File: src/rtl/cover_counter_scan.sv
// rtl/cover_counter_scan.sv - per-point saturating cover-hit counters with snapshot readout
// over a valid/ready word stream.
module cover_counter_scan #(
  parameter int N_COVERS      = 4,
  parameter int WIDTH         = 8,
  parameter bit CLEAR_ON_READ = 1'b1,
  localparam int IDX_W        = (N_COVERS > 1) ? $clog2(N_COVERS) : 1
) (
  input  logic                clock_i,
  input  logic                reset_i,
  input  logic                en_i,
  input  logic [N_COVERS-1:0] cover_i,
  input  logic                start_i,
  output logic                busy_o,
  output logic                out_valid_o,
  input  logic                out_ready_i,
  output logic [WIDTH-1:0]    out_data_o,
  output logic [IDX_W-1:0]    out_index_o,
  output logic                out_last_o
);

  typedef enum logic {ST_IDLE, ST_READ} state_e;

  state_e           state_q, state_d;
  logic [IDX_W-1:0] idx_q, idx_d;
  logic [WIDTH-1:0] cnt_q    [N_COVERS];
  logic [WIDTH-1:0] cnt_d    [N_COVERS];
  logic [WIDTH-1:0] shadow_q [N_COVERS];
  logic [WIDTH-1:0] shadow_d [N_COVERS];

  logic snap;
  logic xfer;
  logic at_last;

  assign at_last = (idx_q == IDX_W'(N_COVERS - 1));
  assign snap    = (state_q == ST_IDLE) && start_i;
  assign xfer    = (state_q == ST_READ) && out_ready_i;

  always_ff @(posedge clock_i or posedge reset_i) begin
    if (reset_i) begin
      state_q <= ST_IDLE;
      idx_q   <= '0;
    end else begin
      state_q <= state_d;
      idx_q   <= idx_d;
    end
  end

  always_comb begin
    state_d = state_q;
    idx_d   = idx_q;
    case (state_q)
      ST_IDLE: begin
        if (start_i) begin
          state_d = ST_READ;
          idx_d   = '0;
        end
      end
      ST_READ: begin
        if (xfer) begin
          if (at_last) begin
            state_d = ST_IDLE;
            idx_d   = '0;
          end else begin
            idx_d = idx_q + IDX_W'(1);
          end
        end
      end
      default: begin
        state_d = ST_IDLE;
        idx_d   = '0;
      end
    endcase
  end

  // Data is gated by state so the stream reads zero whenever nothing is presented.
  always_comb begin
    busy_o      = (state_q == ST_READ);
    out_valid_o = (state_q == ST_READ);
    out_last_o  = (state_q == ST_READ) && at_last;
    out_index_o = idx_q;
    out_data_o  = (state_q == ST_READ) ? shadow_q[idx_q] : '0;
  end

  // A hit coinciding with a clearing snapshot seeds the fresh count so it is not lost.
  always_comb begin
    for (int i = 0; i < N_COVERS; i++) begin
      cnt_d[i] = cnt_q[i];
      if (snap && CLEAR_ON_READ) begin
        cnt_d[i] = (en_i && cover_i[i]) ? WIDTH'(1) : '0;
      end else if (en_i && cover_i[i] && (cnt_q[i] != {WIDTH{1'b1}})) begin
        cnt_d[i] = cnt_q[i] + WIDTH'(1);
      end
    end
  end

  always_comb begin
    for (int i = 0; i < N_COVERS; i++) begin
      shadow_d[i] = snap ? cnt_q[i] : shadow_q[i];
    end
  end

  always_ff @(posedge clock_i or posedge reset_i) begin
    if (reset_i) begin
      for (int i = 0; i < N_COVERS; i++) begin
        cnt_q[i]    <= '0;
        shadow_q[i] <= '0;
      end
    end else begin
      for (int i = 0; i < N_COVERS; i++) begin
        cnt_q[i]    <= cnt_d[i];
        shadow_q[i] <= shadow_d[i];
      end
    end
  end

endmodule

File: config.mk
export PLATFORM = ihp-sg13g2
export DESIGN_NAME = cover_counter_scan
export DESIGN_NICKNAME = d
export VERILOG_FILES = /design/src/rtl/cover_counter_scan.sv
export SDC_FILE = /design/constraint.sdc
export NUM_CORES = 1
export LEC_CHECK = 0
export ABC_CLOCK_PERIOD_IN_PS = 4700
export BUFFER_PORTS_ARGS = -buffer_cell sg13g2_buf_2
export CORE_MARGIN = 24
export CORE_UTILIZATION = 46
export CTS_CLUSTER_SIZE = 7
export DETAILED_ROUTE_END_ITERATION = 6
export PLACE_DENSITY_LB_ADDON = 0.15
export SETUP_SLACK_MARGIN = 0.4
export SLEW_MARGIN = 20
export SYNTH_ARGS = -nofsm -noshare
export SYNTH_HDL_FRONTEND = slang
export SYNTH_SLANG_ARGS = --single-unit
File: constraint.sdc
create_clock -name clock_i -period 4.7 [get_ports clock_i]
set_input_delay 0.47 -clock clock_i [delete_from_list [all_inputs] [get_ports clock_i]]
set_output_delay 0.47 -clock clock_i [all_outputs]
set_load 0.005 [all_outputs]
---- Yosys cells after proc, flatten, opt, wreduce, memory -nomap -nowiden ----
Cells that the tools add are included.
cells by class
  bitwise operators ....................... 2
  $add $sub $neg .......................... 5
  multiplexer cells ....................... 24
  magnitude comparators ................... 1
  equality and inequality tests ........... 7
  shift operators ......................... 0
  reductions and logical operators ........ 16
  multiply operators ...................... 0
  divide/modulo/power cells ............... 0
operators by type and width
  operator               count
  $mux W8                11
  $add A8 B1 Y8 const B  4
  $ne A8 B8 Y1 const B   4
  $bmux W8 S2            1
  $logic_and A1 B1 Y1    11
  $reduce_bool A2 Y1     4
  $mux W1                7
  $mux W2                3
  $pmux W2 S2            1
  $ge A3 B3 Y1 const B   1
  $not A2 Y3             1
  $add A2 B1 Y2 const B  1
  $eq A2 B2 Y1 const B   1
  $ne A2 B1 Y1 const B   1
  $ne A2 B2 Y1 const B   1
  $pmux W1 S2            1
  $reduce_and A2 Y1      1
  $not A1 Y1             1
word-level totals
  bits in writable memories ............... 0
  register bits after elaboration ......... 67
  memories kept ........................... 0
  output and inout port bits .............. 13
  word-level logic and storage cells ...... 65
  bits in latches ......................... 0
  input port bits ......................... 9
  memory bits (read-only) ................. 0

---- Depth between registers and ports, before layout ----
Gate-level depths: netlist of run 1.
  depth after elaboration ................. 5
  mapped depth ............................ 5

---- Worst setup path after synthesis of run 1 ----
Ideal clock, no wire load.
  path kind ............................... register to output
  start point ............................. reg idx_q[0], in the netlist out_index_o[0]
  end point ............................... out out_data_o[1]
  path buffers ............................ 1
  cell stages (with the launch flop) ...... 4
  required time ........................... 4230 ps
  data arrival time ....................... 769 ps
  setup slack ............................. 3461 ps
  cells stage by stage .................... dfrbpq_1 -> buf_2 -> mux4_1 -> and2_1
on the way
  longest elaborated chain between the ends .. 5
ends and longest elaborated chain
  item                                        line  text
  start, declared                             25    logic [IDX_W-1:0] idx_q, idx_d;
  start signal, assigned                      45    idx_q <= idx_d;
  $not A2 Y3 (not written as such)            82    out_data_o = (state_q == ST_READ) ? shadow_q[idx_q] : '0;
  $bmux W8 S2                                 82
  $mux W8 (not written as such) (2 in a row)  82
  $mux W8                                     82
  end, declared                               17    output logic [WIDTH-1:0] out_data_o,
No other way between the ends. The select of a mux whose other input is x is not followed.

---- Worst setup path after layout of run 1 ----
  start point ............................. reg idx_q[0], in the netlist out_index_o[0]
  end point ............................... out out_data_o[0]
The elaborated chain is that of the path after synthesis.

==> results of run 1 <==
## layer usage
metal	wire length, um	track usage [%]	up-vias
Metal4	114	0	0
Metal1	-	-	1303
Metal5	0	0	-
Metal2	4960	12.6	1131
Metal3	5110	9.72	13
## area by class of cell
class	count	area (um^2)
clock buffer	17	392
clock inverter	13	70.8
fill	696	5850
inverter	12	65.3
multi-input combinational	206	2500
sequential	67	3280
timing repair buffer	53	423
## through the flow
stage	instance area [um^2]	total power [mW]	utilization (%)	hold slack (ps)
floorplan	6090	1.44	-	262
global placement	6270	1.56	49.8	285
detailed placement	6270	1.57	49.8	283
CTS	6730	2.00	53.5	292
global route	6730	2.09	53.5	296
finish	6730	1.98	53.5	285
## power breakdown
part	switching, mW	internal [mW]
Clock	0.164	0.264
Combinational	0.180	0.230
Sequential	0.115	1.03
## cells in the final DEF, fill, tap and decap left out, drive strengths merged, types with 7 or more instances in the layout
cell    Yosys  routed
a21oi      31      31
and2       18      18
and3        8       8
and4       19      19
buf        21      70
dfrbpq     67      67
inv        12      25
mux2       27      27
mux4        8       8
nand2      22      22
nand3      18      18
nand4       8       8
nor3        7       7
o21ai      20      20
## flip-flops by register name, indices dropped and copies added (netlist names)
name,cells
out_index_o,2
busy_o,1
shadow_q,32
cnt_q,32
## synth_stat cells
cell type	number	area [um^2]
nor4_1	2	21.8
a22oi_1	4	43.4
or3_1	1	12.7
buf_1	5	36.3
a21oi_1	31	281
nand2_1	22	160
nand2b_1	1	9.07
buf_2	11	99.8
mux4_1	8	305
a221oi_1	3	43.5
mux2_1	27	490
inv_1	12	65.3
buf_8	4	94.3
nor3_1	7	63.5
nand3b_1	1	12.7
nor2_1	2	14.5
buf_4	1	14.5
nand3_1	18	163
and4_1	19	276
dfrbpq_1	67	3280
and2_1	18	163
xor2_1	1	14.5
o21ai_1	20	181
a21o_1	2	25.4
nor2b_1	3	27.2
and3_1	8	102
nand4_1	8	87.1
## final timing paths
path                                            end  depth (start not counted)  slack, ps
max                                   out_data_o[0]                          4       2840
min                        shadow_q[27]$_DFFE_PP0P_                          2        290
max reg2reg                    cnt_q[8]$_DFFE_PP0P_                          6       3230
min reg2reg                shadow_q[27]$_DFFE_PP0P_                          2        290
max in group asynchronous          busy_o$_DFF_PP0_                          8       3100
min in group asynchronous     cnt_q[31]$_DFFE_PP0P_                          2        410
## logic make-up (layout without fill, tap and decap cells)
family,after synthesis,in the layout,synth area share [%]
compound gates,60,60,9.44
simple gates,110,110,18.3
buf+inv,33,95,5.10
xor+xnor,1,1,0.238
mux,35,35,13.1
flops,67,67,53.9
## critical path: stages, from the launching register on
cell      delay [ps]
dfrbpq_1         240
buf_1            340
mux4_1           330
and2_1            90
buf_2             70
==> impl_metrics.toml, run 1 <==
[sta]
setup_violations = 0
final-max-slew-violation-count = 0
hold_viol = 0
slew_headroom_pct = 85.3
fmax_mhz = 537
setup_slack_ps = 2840
period_share_pct = 39.6
worstMarginPinSlew_ps = 368
drv_fanout = 1
finalSetupTns_ps = 0
fin_skew_ps = 3.03
post-route-min-period_ps = 1860
grt_setup_unrepaired = "no"

[hold_path]
hold_path_class = "reg -> reg"
min_from = "shadow_q[27]$_DFFE_PP0P_"

[global_routing]
grt_pass1_wl_um = 16500
grt_max_degree = 17
grt-ovfl-total = 0
grt_usage_pct = 5.52
grt_pass1_vias = 2646
antenna_found_initial = 0

[synthesis]
synth_fp_nets = 315
syn_inst = 306
ys_seq_area_share_pct = 53.9
synth_seq_cells = 67
synth_warnings = 1
synth_cell_types = 27
synth_area_um2 = 6090
avgSynthCellArea_um2 = 19.9

[clocking]
cts_hold_buf = 0
cts_buffer_depth = 2
numCtsBuffers = 17
clock_latency_ps = 330
cts_resized = 0
cts_tree = "built"
postCtsSetupBuffers = 0
htreeDepth = 4
cts.clk_slew.worst_paths_ps = 30
cts_sinks = 67
root_buffer = "buf_4"

[cells_and_area]
area.growth.synth_to_final_pct = 10.5
antenna_cells = 0
instances_no_fill = 368
nets = 366
final_layout_size_suffix_gt1_share_pct = 10.3

[detailed_routing]
vias_per_cell = 6.65
dr.first_iter.drc_count = 125
drc_errors = 0
dr.pass1.iters = 4
routedWlPerCell_um = 27.7
vias = 2447
drtAntennaViolNets = 0
routed_wl_um = 10200

[die]
num_rows = 29
fp.dieH_um = 163
pin_count = 22
tap-cell-count = 0
dieArea_um2 = 26600
core_um2 = 12600
die_w_um = 163
start_util_pct = 48.4

[placement]
pre_cts_slack_ps = 2760
numPortBuffers = 21
place_congestion = 0.511
dpl.cell_count = 338
dp_hpwl_um = 7700

[critical_path]
cp-end-kind = "output pin"
worstPathMaxFanout = 8
crit_path_start_kind = "flip-flop"
crit_type = "reg -> out"
r2r_start = "busy_o$_DFF_PP0_"
arrival_ps = 1390
cp-startpoint = "out_index_o[0]$_DFFE_PP0P_"
required_ps = 4230

[power_and_ir_drop]
vdd_drop_max_v = 0.00352
p_per_area_nw_per_um2 = 295
p_leak_nw = 401

[flow_run]
maxCapViolations = 0

[status]
status = "finished, violations left"
violations = "fanout limit"
No activity file was read; power rests on OpenSTA's default activity.
==> inputs of run 2 (changes only) <==
Settings changed: ABC_AREA set to 1, ABC_CLOCK_PERIOD_IN_PS 4700 to 1500.
Clock period 4.7 ns to 1.5 ns, I/O delays scaled along.
==> run 2 against run 1 <==
Against the previous run: routed wire length grew 13%; the flow still finishes with violations (fanout limit); power grew to 3.5 times the previous value; largest power group unchanged; sequential power rose to 3.2 times the previous value; core utilization rose by 6.0 points; synthesized area grew 1.0%; hold slack worse by 260 ps; first-iteration DRC count is 74% higher; die area increased by 0.71%; cell area increased by 12%; combinational power rose to 4.7 times the previous value; critical path type unchanged.
==> impl_metrics.toml, run 2 <==
[cells_and_area]
fillCellCount = 674
area.growth.synth_to_final_pct = 22.1
regArea_um2 = 3310
final_util_pct = 59.5
final_common_cell = "nand2_1"
nets = 524
final_area_um2 = 7510
antenna_cells = 0
layout_common_cells = "nand2_1, buf_1, inv_1"
final_layout_size_suffix_gt1_share_pct = 18.8
multi_input_area_um2 = 2560

[synthesis]
synth_cell_types = 19
synthTopCellsByCount = "nand2_1, dfrbpq_1, nor2_1"
synth_warnings = 1
synth_area_um2 = 6150
synth_most_common_cell = "nand2_1"
synth.largest_area_cell = "dfrbpq_1"
syn_inst = 411
synth_area_leaders = "dfrbpq_1, nand2_1, nor2_1, a21oi_1, nand3_1"
synth_ff_type = "dfrbpq_1"
synth_fp_nets = 420
avgSynthCellArea_um2 = 15.0
synth_top_area_share_pct = 53.4
ys_seq_area_share_pct = 53.4
synth_seq_cells = 67

[global_routing]
antenna_found_initial = 0
grt_pass1_vias = 3017
use_metal4_pct = 0.102
grt_use_metal2_pct = 15.3
grt-ovfl-total = 0
grt_usage_pct = 6.04
grt_pass1_wl_um = 18300
top_usage_layer = "Metal2"
grt_max_degree = 17
use_metal3_pct = 9.43

[power_and_ir_drop]
p_leak_nw = 363
p_sw_share_pct = 26.4
p_int_mw = 5.08
p_clk_share_pct = 19.4
seq_power_share_pct = 52.7
vdd_drop_max_v = 0.00658
combinationalPowerShare_pct = 27.9
p_per_area_nw_per_um2 = 919
switchingPower_mw = 1.82

[sta]
setup_violations = 0
fin_skew_ps = 4.02
period_share_pct = 83.8
slew_headroom_pct = 90.7
final-max-slew-violation-count = 0
fmax_mhz = 796
post-route-min-period_ps = 1260
drv_fanout = 1
worstMarginPinSlew_ps = 232
hold_viol = 0
grt_setup_unrepaired = "yes"
finalSetupTns_ps = 0

[die]
num_rows = 29
dieArea_um2 = 26800
start_util_pct = 48.7
pin_count = 22
core_um2 = 12600
fp.dieH_um = 164
die_w_um = 164
tap-cell-count = 0

[clocking]
cts_sinks = 67
cts.clk_slew.worst_paths_ps = 30
htreeDepth = 4
cts_buffer_depth = 2
numCtsBuffers = 17
root_buffer = "buf_4"
clock_latency_ps = 330
cts_tree = "built"

[status]
status = "finished, violations left"
violations = "fanout limit"

[detailed_routing]
routedWlPerCell_um = 21.9
drtAntennaViolNets = 0
dr.first_iter.drc_count = 218
vias_per_cell = 5.85
drc_errors = 0
routed_wl_um = 11500
vias = 3076
dr.pass1.iters = 4

[critical_path]
timing.rr.end = "cnt_q[10]$_DFFE_PP0P_"
arrival_ps = 1110
rrSetupSlack_ps = 390
r2r_start = "cnt_q[8]$_DFFE_PP0P_"
crit_type = "reg -> out"
crit_path_start_kind = "flip-flop"
reg2reg_depth = 7
required_ps = 1350
worstPathMaxFanout = 8
cp-end-kind = "output pin"

[placement]
placed_cell_area_um2 = 6520
place_congestion = 0.481
dp_hpwl_um = 8110
numPortBuffers = 21

[hold_path]
hold_path_class = "in -> reg"
min_to = "out_index_o[0]$_DFFE_PP0P_"
min_path_cells = 3
min_from = "out_ready_i"

[flow_run]
maxCapViolations = 0
run 2: changes by cell type after synthesis, moves of 15 or more:
cell / before / now
and2_1: 18 / 0
mux2_1: 27 / 6
inv_1: 12 / 45
nand3_1: 18 / 33
and4_1: 19 / 0
nor2_1: 2 / 55
nand2_1: 22 / 77
run 2: worst max path at each step:
stage,to,from
after global routing,out_data_o[2],out_index_o[0]$_DFFE_PP0P_
after global placement,cnt_q[28]$_DFFE_PP0P_,cnt_q[24]$_DFFE_PP0P_
after floorplan,cnt_q[20]$_DFFE_PP0P_,cnt_q[16]$_DFFE_PP0P_
final,out_data_o[6],out_index_o[0]$_DFFE_PP0P_
after CTS,out_data_o[6],out_index_o[0]$_DFFE_PP0P_
after detailed placement,cnt_q[18]$_DFFE_PP0P_,cnt_q[16]$_DFFE_PP0P_
run 2: cell type report:
cell class                 instances  area share, %
multi-input combinational        283           34.1
clock inverter                    13          0.942
inverter                          45           3.45
clock buffer                      17           5.22
timing repair buffer             101           12.3
sequential                        67           44.1
run 2: per-layer routing:
layer,share of wire [%],up-vias,routed length (um)
Metal2,55,1369,6290
Metal5,0,-,0
Metal1,-,1631,-
Metal3,42,76,4870
Metal4,3.2,0,374
run 2: logic make-up after synthesis:
group,count (synthesis),share of synthesized area [%]
flops,67,53.4
buf+inv,61,5.90
compound gates,69,10.9
simple gates,204,27.1
xor+xnor,4,0.944
mux,6,1.77
run 2: through the flow:
step	total power, mW	cells	hold WS, ps	setup WS (ps)
floorplan	4.58	411	268	426
global placement	5.19	456	295	232
detailed placement	5.21	456	293	209
CTS	6.74	506	12.3	234
global route	7.31	526	19.3	161
finish	6.90	526	23.7	243
run 2: power by group through the flow:
stage / sequential, mW / combinational [mW] / clock [mW]
floorplan: 3.54 / 1.04 / 0
global placement: 3.65 / 1.54 / 0
detailed placement: 3.65 / 1.56 / 0
CTS: 3.64 / 1.74 / 1.37
global route: 3.69 / 2.17 / 1.44
finish: 3.64 / 1.92 / 1.34
run 2: timing repair:
item                                    4_1_cts  5_1_grt
gates resized for setup                      23       35
endpoints found under the setup margin       45       52
endpoints found under the hold margin         1        0
setup buffers                                19       20
hold buffers                                  1        0
pin swaps                                    18       24
run 2: critical path, stage by stage (launching register included):
cell and delay [ps]:
dfrbpq_2 210, buf_8 90, buf_16 70, o21ai_1 90, a21oi_1 70, a221oi_1 100
nor2_1 50, buf_2 80
==> inputs of run 3 (changes only) <==
Settings changed: ABC_CLOCK_PERIOD_IN_PS 1500 to 1200.
Clock period 1.5 ns to 1.2 ns, I/O delays scaled along.
==> run 3 against run 2 <==
Against the previous run: the run ends with fanout limit, setup timing unresolved; combinational power up 43%; routed wire length up 5.6%; clock power up 28%; cell area up 7.9%; critical path depth down 2; first-iteration DRC count down 15%; final cell count up 4.9%; largest cell class unchanged; largest power group unchanged; highest routed layer unchanged.
==> impl_metrics.toml, run 3 (synthesis results as in run 2) <==
[clocking]
numCtsBuffers = 17
cts_tree = "built"
htreeDepth = 4
cts.clk_slew.worst_paths_ps = 30
root_buffer = "buf_4"
cts_sinks = 67
cts_buffer_depth = 2
clock_latency_ps = 330

[hold_path]
hold_path_class = "in -> reg"

[critical_path]
crit_type = "reg -> out"
crit_path_start_kind = "flip-flop"
required_ps = 1080
cp-end-kind = "output pin"
arrival_ps = 1100
worstPathMaxFanout = 8

[placement]
numPortBuffers = 21
placed_cell_area_um2 = 6660
dp_hpwl_um = 8350
place_congestion = 0.495

[detailed_routing]
routedWlPerCell_um = 22.1
vias = 3148
dr.first_iter.drc_count = 185
drc_errors = 0
vias_per_cell = 5.70
dr.pass1.iters = 4
routed_wl_um = 12200
drtAntennaViolNets = 0

[status]
violations = "fanout limit, setup timing"
status = "finished, violations left"

[global_routing]
grt_usage_pct = 6.30
grt_pass1_vias = 3060
antenna_found_initial = 0
grt-ovfl-total = 0
grt_max_degree = 17
grt_pass1_wl_um = 18800

[power_and_ir_drop]
p_per_area_nw_per_um2 = 1110
p_sw_share_pct = 27.2
seq_power_share_pct = 50.4
total_power_mw = 8.98
combinationalPowerShare_pct = 30.5
vdd_drop_max_v = 0.00853
p_clk_share_pct = 19.1
p_int_mw = 6.53
p_leak_nw = 336
switchingPower_mw = 2.44

[cells_and_area]
nets = 548
final_common_cell = "buf_1"
final_layout_size_suffix_gt1_share_pct = 30.6
final_area_um2 = 8110
fillCellCount = 647
area.growth.synth_to_final_pct = 31.8
layout_common_cells = "buf_1, dfrbpq_1, inv_1, nor2_1, nand2_1"
antenna_cells = 0

[sta]
grt_setup_unrepaired = "yes"
finalSetupTns_ps = -76.7
hold_viol = 0
fmax_mhz = 818
fin_skew_ps = 6.16
setup_slack_ps = -22.2
drv_fanout = 1
post-route-min-period_ps = 1220
slew_headroom_pct = 90.9
period_share_pct = 102
worstMarginPinSlew_ps = 227
final-max-slew-violation-count = 0
setup_violations = 7

[die]
core_um2 = 12600
fp.dieH_um = 164
dieArea_um2 = 26800
tap-cell-count = 0
start_util_pct = 48.7
num_rows = 29
pin_count = 22
die_w_um = 164

[flow_run]
maxCapViolations = 0
[run 3: cell type report]
| cell class | count | area (um^2) | share of cell area [%] |
|---|---|---|---|
| Clock inverter | 13 | 70.8 | 0.873 |
| Timing Repair Buffer | 125 | 1320 | 16.3 |
| Multi-Input combinational cell | 283 | 2720 | 33.6 |
| Sequential cell | 67 | 3310 | 40.8 |
| Clock buffer | 19 | 406 | 5.01 |
| Inverter | 45 | 278 | 3.42 |
[run 3: path summary, 6_finish.rpt]
kind                                            startpoint                  endpoint  slack (ps)  cells after the start
min in group asynchronous                          reset_i  shadow_q[25]$_DFFE_PP0P_         110                      3
max in group asynchronous                          reset_i  shadow_q[29]$_DFFE_PP0P_         750                      3
worst min register to register       cnt_q[23]$_DFFE_PP0P_     cnt_q[23]$_DFFE_PP0P_         300                      2
worst max register to register       cnt_q[16]$_DFFE_PP0P_     cnt_q[19]$_DFFE_PP0P_          90                      7
worst min-delay path                            cover_i[3]      cnt_q[6]$_DFFE_PP0P_          60                      5
worst max-delay path            out_index_o[0]$_DFFE_PP0P_             out_data_o[2]         -20                      5
[run 3: per-layer routing]
| layer | global-route usage, % | wire length [um] | vias to the layer above |
|---|---|---|---|
| Metal4 | 0.273 | 413 | 0 |
| Metal3 | 9.42 | 4900 | 72 |
| Metal2 | 16.3 | 6870 | 1384 |
| Metal1 | - | - | 1692 |
| Metal5 | 0 | 0 | - |
[run 3: power groups by stage]
stage	clock network [mW]	logic (mW)	registers (mW)
finish	1.72	2.74	4.52
global route	1.85	3.07	4.58
CTS	1.73	2.55	4.51
detailed placement	0	2.00	4.60
global placement	0	1.99	4.58
floorplan	0	1.33	4.46
[run 3: what timing repair did]
item,4_1_cts,5_1_grt
setup buffers,35,18
pin swaps,28,33
endpoints found under the hold margin,5,0
setup endpoints to repair,73,77
hold buffers,3,0
resized for setup,72,37
[run 3: per-stage QoR]
stage / util [%] / setup slack [ps] / cells / hold WS [ps]
6_report: 64.2 / -22.2 / 552 / 56.6
5_1_grt: 64.2 / -119 / 552 / 35.6
4_1_cts: 61.7 / -36.2 / 534 / 41.9
3_5_place_dp: 52.8 / 86.8 / 464 / 295
3_3_place_gp: 52.8 / 113 / 464 / 295
2_1_floorplan: - / 139 / 411 / 249
[run 3: critical path: stages, from the launching register on]
cell and delay [ps]:
dfrbpq_2 220, buf_8 90, nor2_2 140, a221oi_1 120, nor2_2 90, buf_2 100
